### config.mk
export PLATFORM = asap7
export DESIGN_NAME = ctlb_miss_ctrl
export DESIGN_NICKNAME = d
export VERILOG_FILES = /design/src/rtl/ctlb_miss_ctrl.sv
export SDC_FILE = /design/constraint.sdc
export NUM_CORES = 1
export LEC_CHECK = 0
export BUFFER_PORTS_ARGS = -buffer_cell BUFx2_ASAP7_75t_R
export CAP_MARGIN = 20
export CORE_MARGIN = 1
export CORE_UTILIZATION = 30
export CORNER = TC
export CTS_BUF_LIST = BUFx8_ASAP7_75t_R
export CTS_CLUSTER_DIAMETER = 8
export DETAILED_ROUTE_END_ITERATION = 7
export GPL_TIMING_DRIVEN = 0
export PLACE_DENSITY_LB_ADDON = 0.25
export SYNTH_ARGS = -nofsm -noshare
export SYNTH_HDL_FRONTEND = slang
export SYNTH_SLANG_ARGS = --single-unit
### constraint.sdc
# times in ps, capacitances in fF
create_clock -name clk -period 758 [get_ports clk]
set_input_delay 113.7 -clock clk [delete_from_list [all_inputs] [get_ports clk]]
set_output_delay 113.7 -clock clk [all_outputs]
set_load 3 [all_outputs]
### src/rtl/ctlb_miss_ctrl.sv
// ctlb_miss_ctrl: code-TLB miss and flush sequencer for the fetch unit.
// A fetch miss stalls fetch, issues a page-walk request, and installs the
// returned translation through the ctlb write port. A walk fault is reported
// on fault_vld. A flush request sweeps every ctlb set with an invalidate strobe.
// Reset starts a full flush.
// Optional feature: define CTLB_MISS_CTRL_TIMEOUT_EN to abort a walk that has
// not completed within TMO cycles. The abort is reported as a fault.

`ifndef ctlbData_width
`define ctlbData_width 64
`endif

module ctlb_miss_ctrl #(
  parameter int unsigned OUTDATA_W = `ctlbData_width,
  parameter int unsigned IP_W      = 65,
  parameter int unsigned SETS      = 64,
  parameter int unsigned TMO       = 255
) (
  input  logic                 clk,
  input  logic                 rst,
  input  logic                 fetch_vld,
  input  logic [IP_W-1:0]      fetch_addr,
  input  logic                 fetch_nat,
  input  logic                 tlb_hit,
  output logic                 fetch_stall,
  output logic                 walk_req,
  output logic [IP_W-1:0]      walk_addr,
  input  logic                 walk_ack,
  input  logic                 walk_rsp_vld,
  input  logic [OUTDATA_W-1:0] walk_rsp_data,
  input  logic                 walk_rsp_flt,
  output logic                 tlb_wen,
  output logic [OUTDATA_W-1:0] tlb_wdata,
  output logic [IP_W-1:0]      tlb_waddr,
  output logic                 tlb_wnat,
  output logic                 tlb_inval,
  input  logic                 flush_req,
  output logic                 flush_busy,
  output logic                 fault_vld,
  output logic [IP_W-1:0]      fault_addr
);

  localparam int unsigned IDX_W = (SETS > 1) ? $clog2(SETS) : 1;
  localparam logic [IDX_W-1:0] IDX_LAST = IDX_W'(SETS - 1);

  typedef enum logic [2:0] {
    S_IDLE,
    S_REQ,
    S_WAIT,
    S_FILL,
    S_FLUSH
  } state_t;

  state_t                state, state_nx;
  logic [IDX_W-1:0]      idx, idx_nx;
  logic                  flush_pend, flush_pend_nx;
  logic [IP_W-1:0]       miss_addr;
  logic                  miss_nat;
  logic [OUTDATA_W-1:0]  fill_data;
  logic                  fault_q;
  logic [IP_W-1:0]       fault_addr_q;
  logic                  take_miss;
  logic                  rsp_ok;
  logic                  rsp_flt;
  logic                  timeout;
  logic                  flush_want;
  logic [IP_W-1:0]       flush_addr;

  // Response qualifiers.
  // A response arriving outside WAIT is dropped.
  always_comb begin
    rsp_ok     = (state == S_WAIT) && walk_rsp_vld && !walk_rsp_flt;
    rsp_flt    = (state == S_WAIT) && walk_rsp_vld && walk_rsp_flt;
    flush_want = flush_req || flush_pend;
    take_miss  = (state == S_IDLE) && fetch_vld && !tlb_hit && !flush_want;
    flush_addr = IP_W'({idx, 13'b0});
  end

`ifdef CTLB_MISS_CTRL_TIMEOUT_EN
  logic [7:0] tmo_cnt;

  // Walk age counter.
  // It clears whenever no walk is outstanding.
  always_ff @(posedge clk) begin
    if (rst || !((state == S_REQ) || (state == S_WAIT))) begin
      tmo_cnt <= '0;
    end else begin
      tmo_cnt <= tmo_cnt + 8'd1;
    end
  end

  // Timeout fires on the TMO-th cycle of the walk.
  // A response seen in that same cycle takes precedence over the timeout.
  always_comb begin
    timeout = ((state == S_REQ) || ((state == S_WAIT) && !walk_rsp_vld)) &&
              (tmo_cnt == 8'(TMO - 1));
  end
`else
  // Without the timeout feature, a walk waits indefinitely.
  always_comb begin
    timeout = 1'b0;
  end
`endif

  // Next-state logic, flush index, and pending-flush bookkeeping.
  always_comb begin
    state_nx      = state;
    idx_nx        = idx;
    flush_pend_nx = flush_pend;
    case (state)
      S_IDLE: begin
        if (flush_want) begin
          state_nx      = S_FLUSH;
          idx_nx        = '0;
          flush_pend_nx = 1'b0;
        end else if (fetch_vld && !tlb_hit) begin
          state_nx = S_REQ;
        end
      end
      S_REQ: begin
        if (flush_req) begin
          flush_pend_nx = 1'b1;
        end
        if (timeout) begin
          state_nx = S_IDLE;
        end else if (walk_ack) begin
          state_nx = S_WAIT;
        end
      end
      S_WAIT: begin
        if (flush_req) begin
          flush_pend_nx = 1'b1;
        end
        if (rsp_ok) begin
          state_nx = S_FILL;
        end else if (rsp_flt) begin
          // A fault ends the walk.
          // Go straight to FLUSH if one is owed, so fetch stays stalled.
          if (flush_want) begin
            state_nx      = S_FLUSH;
            idx_nx        = '0;
            flush_pend_nx = 1'b0;
          end else begin
            state_nx = S_IDLE;
          end
        end else if (timeout) begin
          state_nx = S_IDLE;
        end
      end
      S_FILL: begin
        // Chain into the owed flush without an IDLE gap.
        if (flush_want) begin
          state_nx      = S_FLUSH;
          idx_nx        = '0;
          flush_pend_nx = 1'b0;
        end else begin
          state_nx = S_IDLE;
        end
      end
      S_FLUSH: begin
        flush_pend_nx = 1'b0;
        if (flush_req) begin
          idx_nx = '0;
        end else if (idx == IDX_LAST) begin
          state_nx = S_IDLE;
        end else begin
          idx_nx = idx + 1'b1;
        end
      end
      default: begin
        state_nx = S_IDLE;
      end
    endcase
  end

  // State register.
  // Reset enters a full flush at set 0.
  always_ff @(posedge clk) begin
    if (rst) begin
      state      <= S_FLUSH;
      idx        <= '0;
      flush_pend <= 1'b0;
    end else begin
      state      <= state_nx;
      idx        <= idx_nx;
      flush_pend <= flush_pend_nx;
    end
  end

  // Capture the miss context, the fill data, and the one-cycle fault report.
  always_ff @(posedge clk) begin
    if (rst) begin
      miss_addr    <= '0;
      miss_nat     <= 1'b0;
      fill_data    <= '0;
      fault_q      <= 1'b0;
      fault_addr_q <= '0;
    end else begin
      if (take_miss) begin
        miss_addr <= fetch_addr;
        miss_nat  <= fetch_nat;
      end
      if (rsp_ok) begin
        fill_data <= walk_rsp_data;
      end
      fault_q <= rsp_flt || timeout;
      if (rsp_flt || timeout) begin
        fault_addr_q <= miss_addr;
      end
    end
  end

  // Outputs decoded from state and the captured registers.
  always_comb begin
    fetch_stall = (state != S_IDLE);
    walk_req    = (state == S_REQ);
    walk_addr   = miss_addr;
    tlb_wen     = (state == S_FILL);
    tlb_wdata   = fill_data;
    tlb_wnat    = (state == S_FILL) && miss_nat;
    tlb_inval   = (state == S_FLUSH);
    flush_busy  = (state == S_FLUSH);
    fault_vld   = fault_q;
    fault_addr  = fault_addr_q;
    tlb_waddr   = '0;
    if (state == S_FILL) begin
      tlb_waddr = miss_addr;
    end else if (state == S_FLUSH) begin
      tlb_waddr = flush_addr;
    end
  end

endmodule

==> metrics.cfg, run 1 <==
[outcome]
status=completed

[sta]
final.setup.tns_ps=0
period_needed_ps=500
setup_ws_ps=258
clock_skew_ps=4.89
slew_violations=0
min_period_over_period_pct=66.0
setup_viol_count_final=0
rsz0062_at_grt=no
relSlewSlack_pct=75.5
worstMarginPinSlew_ps=78.2
maxClockFrequency_mhz=2000
hold_viol_final=0

[worst_setup_path]
critPathMostFrequentCell=BUFx2
cp.required_ps=644
critPathBufInv=5
crit_arrival_ps=386
cp_slowest_cell=DFFHQNx1
cp-end-kind=output pin
crit_fanout=10
startpoint=state[2]
rr_startpoint=state[1]
crit_type=flop to output pin
crit_chain=INVx1 > BUFx2 > OR3x1 > BUFx2 > BUFx2 > NOR2x1 > BUFx2
cp-start-kind=flop
critPathTopFamily=buffers and inverters
slowest_delay_ps=77

[global_routing]
grtUsageTotal_pct=9.05
grt_pass1_wl_um=5800
grt_pass1_vias=9999
grt_max_degree=14
grt_remaining_overflow=0

[floorplan]
die-area_um2=519
chipHeight_um=22.8
initial_core_util_pct=30.4
fp-row-count=76
ios=404
die_w_um=22.8
core-area_um2=426

[routing]
m2Wirelength_um=1550
route.m4.wl_um=471
drt-initial-drc-count=221
ant_nets=0
routedWlPerCell_um=2.51
avgViaCountPerCell=6.68
dr_wl_m3_um=1690
route.detailed.drc=0
routed.top_layer=M5
wl_um=4080
firstDrtPassIters=4
num_vias=10900

[synth]
syn-cell-area_um2=130
yosys_warnings=1
avgSynthCellArea_um2=0.126
seq_area_frac_synth_pct=46.4
synthDistinctLibCells=29
syn_inst=1027
synth_fp_nets=1165
synth-seq-cells=206

[cts]
clk_latency_ps=84
cts_max_level=1
post-cts-setup-buffers=0
numCtsBuffers=27
ctsResizeCount=0
clockBufferDepth=3
cts_hold_buf=0
cts.root.buffer_cell=BUFx8
cts_tree=built
cts.sinks=206
path_clk_slew_ps=15

[flow_run]
drv_cap=0

[finish]
register_area_um2=60.1
multi_input_area_um2=52.8
layout-drive-gt1-share_pct=50.4
final_nets=1595
num-fill-cells=2206
diodes=0
synthToLayoutAreaGrowth_pct=30.9

[placed_design]
gp_congestion=0.562
dp_hpwl_um=3170
io_buffer_count=401
dp_slack_ps=350

[worst_hold_path]
hp-class=input pin to flop
min_from=rst

[power_and_ir_drop]
power.density_nw_per_um2=4440
finalPower_uw=754
ir_worst_vdd_mv=1.65
leakage_uw=0.184

==> final timing paths <==
path	to	slack, ps	cells past startpoint
worst max-delay path	tlb_waddr[42]	258	7
worst max register to register	tlb_wdata[25]	455	7
worst min-delay path	idx[0]	57	2
worst min register to register	idx[3]	74	2
==> cell type report <==
class                      count  share of cell area [%]
buffer                        86                    4.34
inverter                     212                    5.50
multi-input combinational    523                    31.1
timing repair buffer         401                    17.2
tap                          152                    2.61
clock buffer                  31                    3.20
clock inverter                17                   0.584
sequential                   206                    35.4
==> cell usage after synthesis <==
master	number	area share, %
AND2x2	5	0.34
AND2x4	2	0.23
AND3x1	5	0.34
AND3x2	1	0.079
AND4x1	2	0.16
AND4x2	1	0.090
AO21x1	73	4.9
AO222x2	1	0.14
AO32x1	8	0.72
AOI211x1	4	0.54
AOI21x1	1	0.090
BUFx12f	3	0.61
BUFx2	63	3.5
BUFx3	16	1.1
BUFx6f	4	0.45
DFFHQNx1	206	46
INVx1	209	7.1
INVx2	2	0.090
INVx3	1	0.056
NAND2x1	134	9.0
NOR2x1	62	4.2
OA211x2	200	18
OA21x2	2	0.16
OAI21x1	3	0.27
OAI22x1	1	0.11
OR2x2	4	0.27
OR3x1	7	0.47
OR4x1	5	0.39
OR5x1	2	0.18
==> where the power goes <==
part,switching (uW),leakage [uW],internal [uW],total (uW)
registers,13.7,0.0451,347,361
logic,65.5,0.130,59.6,125
clock network,124,0.00827,144,268
total,203,0.184,550,754
==> cell usage in the layout (no fill, tap or decap) <==
cell | synthesis | final
NAND2x1 | 134 | 134
DFFHQNx1 | 206 | 206
OAI21x1 | 3 | 3
INVx6 | 0 | 1
AO32x1 | 8 | 8
OAI22x1 | 1 | 1
OA211x2 | 200 | 200
BUFx3 | 16 | 16
OR2x2 | 4 | 4
AND2x2 | 5 | 5
NOR2x1 | 62 | 62
INVx2 | 2 | 3
OR5x1 | 2 | 2
BUFx8 | 0 | 31
AND4x1 | 2 | 2
AND4x2 | 1 | 1
AO222x2 | 1 | 1
INVx1 | 209 | 219
INVx4 | 0 | 1
BUFx12f | 3 | 3
AOI211x1 | 4 | 4
AO21x1 | 73 | 73
AND3x2 | 1 | 1
AND3x1 | 5 | 5
INVx3 | 1 | 5
OR3x1 | 7 | 7
BUFx6f | 4 | 4
OA21x2 | 2 | 2
AND2x4 | 2 | 2
AOI21x1 | 1 | 1
OR4x1 | 5 | 5
BUFx2 | 63 | 464
==> logic make-up (layout without fill, tap and decap cells) <==
group,after synthesis,after routing,synth area share [%]
AOI/OAI and AO/OA,293,293,25.0
buffers and inverters,298,747,12.9
DFF,206,206,46.4
and+or+nand+nor,230,230,15.8
==> metrics by stage <==
step	instance area, um^2	hold slack (ps)	utilization (%)	cells
finish	170	56.5	39.9	1628
global route	170	52.7	39.9	1628
CTS	170	50.6	39.9	1628
detailed placement	163	75.0	38.4	1580
global placement	163	73.0	38.4	1580
floorplan	130	70.3	-	1027
==> state kept, by name, indices dropped and copies added (netlist names) <==
signal	cells
fault_vld	1
fault_addr	65
idx	6
miss_nat	1
tlb_wdata	64
state	3
walk_addr	65
flush_pend	1
==> routing by layer <==
metal / up-vias / GRT usage, %
M1: 4212 / -
M2: 5658 / 20.2
M3: 732 / 16.1
M4: 280 / 4.07
M5: 0 / 4.58
M6: 0 / 0
M7: - / 0
No activity file was read; power rests on OpenSTA's default activity.
==> run 2, diff against run 1 <==
--- a/config.mk
+++ b/config.mk
@@ -5,6 +5,7 @@
 export SDC_FILE = /design/constraint.sdc
 export NUM_CORES = 1
 export LEC_CHECK = 0
+export ABC_AREA = 1
 export BUFFER_PORTS_ARGS = -buffer_cell BUFx2_ASAP7_75t_R
 export CAP_MARGIN = 20
 export CORE_MARGIN = 1
==> constraint.sdc (replaced) <==
# times in ps, capacitances in fF
create_clock -name clk -period 430 [get_ports clk]
set_input_delay 64.5 -clock clk [delete_from_list [all_inputs] [get_ports clk]]
set_output_delay 64.5 -clock clk [all_outputs]
set_load 3 [all_outputs]
==> metrics.cfg, run 2 <==
[outcome]
status=completed  ; unchanged

[synth]
yosys.area.top_type=DFFHQNx1  ; unchanged
synth-seq-cells=206  ; unchanged
synth_most_common_cell=INVx1  ; unchanged
syn_inst=1104  ; was 1,027
syn-cell-area_um2=136  ; was 130 um^2
synth_area_leaders=DFFHQNx1 44%, OA21x2 9.6%, INVx1 9.1%  ; was DFFHQNx1 46%, OA211x2 18%, NAND2x1 9.0%
yosys_warnings=1  ; unchanged
synthDistinctLibCells=30  ; was 29
synth_commonest_cells=282 x INVx1, 206 x DFFHQNx1, 128 x OA21x2  ; was 209 x INVx1, 206 x DFFHQNx1, 200 x OA211x2
synth-main-ff-cell=DFFHQNx1  ; unchanged
async_flop_share_pct=0  ; unchanged
seq_area_frac_synth_pct=44.1  ; was 46.4%
synth_top_area_share_pct=44.1  ; was 46.4%
avgSynthCellArea_um2=0.123  ; was 0.126 um^2
synth_fp_nets=1242  ; was 1,165

[floorplan]
core-area_um2=447  ; was 426 um^2
chipHeight_um=23.3  ; was 22.8 um
initial_core_util_pct=30.5  ; was 30.4%
die-area_um2=543  ; was 519 um^2
die_w_um=23.3  ; was 22.8 um
fp-row-count=78  ; was 76
ios=404  ; unchanged

[finish]
final_common_cell=BUFx2  ; unchanged
num-fill-cells=2324  ; was 2,206
register_area_um2=60.1  ; unchanged
diodes=0  ; unchanged
instances_no_fill=1823  ; was 1,628
multi_input_area_um2=56.8  ; was 52.8 um^2
final_nets=1794  ; was 1,595
layout-drive-gt1-share_pct=53.8  ; was 50.4%
synthToLayoutAreaGrowth_pct=35.5  ; was 30.9%
final_cell_mix=562 x BUFx2, 290 x INVx1, 206 x DFFHQNx1, 128 x OA21x2, 81 x OAI21x1  ; was 464 x BUFx2, 219 x INVx1, 206 x DFFHQNx1, 200 x OA211x2, 134 x NAND2x1

[placed_design]
placed_cells=1662  ; was 1,580
dp_hpwl_um=3150  ; was 3170 um
gp_congestion=0.548  ; was 0.562
io_buffer_count=402  ; was 401

[worst_hold_path]
min_from=fetch_addr[2]  ; was rst
hp-class=input pin to flop  ; unchanged
holdPathStages=3  ; was 2
hold_end=walk_addr[2]  ; was idx[0]

[global_routing]
grt_max_degree=14  ; unchanged
grt_pass1_vias=10500  ; was 9,999
use_m4_pct=2.78  ; was 4.07%
grt_pass1_wl_um=5880  ; was 5800 um
grt_use_m2_pct=19.3  ; was 20.2%
gr-max-usage-layer=M2  ; unchanged
grtUsageTotal_pct=8.69  ; was 9.05%
grt_remaining_overflow=0  ; unchanged
grtUsagem3_pct=16.8  ; was 16.1%

[sta]
final.setup.tns_ps=0  ; unchanged
maxClockFrequency_mhz=2440
worstMarginPinSlew_ps=92.9  ; was 78.2 ps
setup_viol_count_final=0  ; unchanged
slew_violations=0  ; unchanged
period_needed_ps=410
relSlewSlack_pct=71.0  ; was 75.5%
hold_viol_final=0  ; unchanged
rsz0062_at_grt=no  ; unchanged
clock_skew_ps=5.50  ; was 4.89 ps
min_period_over_period_pct=95.3

[routing]
route.detailed.drc=0  ; unchanged
firstDrtPassIters=4  ; unchanged
num_vias=11400  ; was 10,900
ant_nets=0  ; unchanged
drt-initial-drc-count=133  ; was 221
wl_um=4070  ; was 4080 um
routedWlPerCell_um=2.23  ; was 2.51 um
avgViaCountPerCell=6.24  ; was 6.68

[cts]
cts_tree=built  ; unchanged
cts.root.buffer_cell=BUFx8  ; unchanged
cts_max_level=1  ; unchanged
numCtsBuffers=27  ; unchanged
cts.sinks=206  ; unchanged
clockBufferDepth=3  ; unchanged
post-cts-setup-buffers=0  ; unchanged
path_clk_slew_ps=15  ; about the same
clk_latency_ps=84  ; about the same

[worst_setup_path]
r2r_slack_ps=143  ; was 455 ps
cp_slowest_cell=DFFHQNx1  ; unchanged
crit_fanout=10  ; unchanged
r2r.worst_path.cells=8  ; was 7
rr_startpoint=state[2]  ; was state[1]
cp.required_ps=366  ; was 644 ps
reg2reg_to=fault_addr[57]  ; was tlb_wdata[25]
cp-start-kind=flop  ; unchanged
slowest_delay_ps=54  ; was 77 ps
critPathBufInv=5  ; unchanged
critPathMostFrequentCell=BUFx3  ; was BUFx2
crit_chain=BUFx6f > INVx1 > NAND2x1 > NOR2x2 > BUFx3 > BUFx3 > AND2x2 > BUFx2  ; was INVx1 > BUFx2 > OR3x1 > BUFx2 > BUFx2 > NOR2x1 > BUFx2
crit_arrival_ps=345  ; was 386 ps
crit_type=flop to output pin  ; unchanged
cp-end-kind=output pin  ; unchanged
critPathTopFamily=buffers and inverters  ; unchanged

[power_and_ir_drop]
ir_worst_vdd_mv=2.53  ; was 1.65 mV
leakage_uw=0.202  ; was 0.184 uW
power.density_nw_per_um2=5830  ; was 4440 nW/um^2

[flow_run]
drv_cap=0  ; unchanged

## run 2: cell types whose count changed in the layout (fill, tap and decap cells not counted), sizes merged, moves of 4 or more
cell	before	now
AND2	7	62
OR4	5	0
AO21	73	3
AOI21	1	75
INV	229	296
OA21	2	128
OR3	7	3
NOR2	62	18
OA211	200	65
BUF	518	626
OAI21	3	81
NAND2	134	83
## run 2: worst max path at each step
stage,start,end,slack [ps],cells after the start
2_1_floorplan,state[1],tlb_waddr[0],155,7
3_3_place_gp,state[1],tlb_waddr[2],85,8
3_5_place_dp,state[1],tlb_waddr[2],83,8
4_1_cts,state[1],tlb_waddr[2],6,8
5_1_grt,state[1],tlb_waddr[2],3,8
6_report,state[1],tlb_waddr[43],20,8
## run 2: where the power goes
group	total, uW	internal (uW)	switching [uW]
registers	571	570	0.378
clock network	435	227	208
logic	69.3	36.4	32.7
total	1070	834	241
## run 2: repair_timing
action | 4_1_cts | 5_1_grt
hold buffers | 70 | 51
pin swaps | 0 | 0
endpoints found under the hold margin | 70 | 51
resized for setup | 4 | 1
setup endpoints to repair | 30 | 26
## run 2: per-layer routing
layer,vias up,routed length [um]
M3,706,1860
M1,4516,-
M7,-,0
M6,0,0
M4,327,356
M2,5829,1550
M5,0,309
## run 2: logic make-up after synthesis
family                 synth area share, %
AO/OA/AOI/OAI                         29.4
XOR/XNOR                             0.354
buffers and inverters                 14.2
flip-flops                            44.1
AND/OR/NAND/NOR                       12.0
## run 2: layout make-up
type                    instances  share of cell area (%)
flip-flops and latches        206                    32.6
multi-input cells             539                    30.8
repair buffers                523                    20.7
inverters                     284                    6.76
plain buffers                  75                    3.72
clock buffers                  28                    2.66
well taps                     156                    2.47
clock inverters                12                   0.356
## run 2: worst min-delay path, delay by kind of cell
family	cells	cell delay (ps)
compound gates	1	9
buf+inv	2	25
## run 2: through the flow
| step | util, % | setup slack [ps] | power, uW | area, um^2 | hold slack [ps] |
|---|---|---|---|---|---|
| floorplan | - | 155 | 612 | 136 | 64.7 |
| global placement | 38.0 | 84.7 | 639 | 170 | 66.6 |
| detailed placement | 38.0 | 82.5 | 639 | 170 | 67.5 |
| CTS | 40.4 | 6.26 | 1080 | 181 | 0.144 |
| global route | 41.3 | 3.42 | 1110 | 184 | -0.0256 |
| finish | 41.3 | 20.2 | 1070 | 184 | 4.41 |
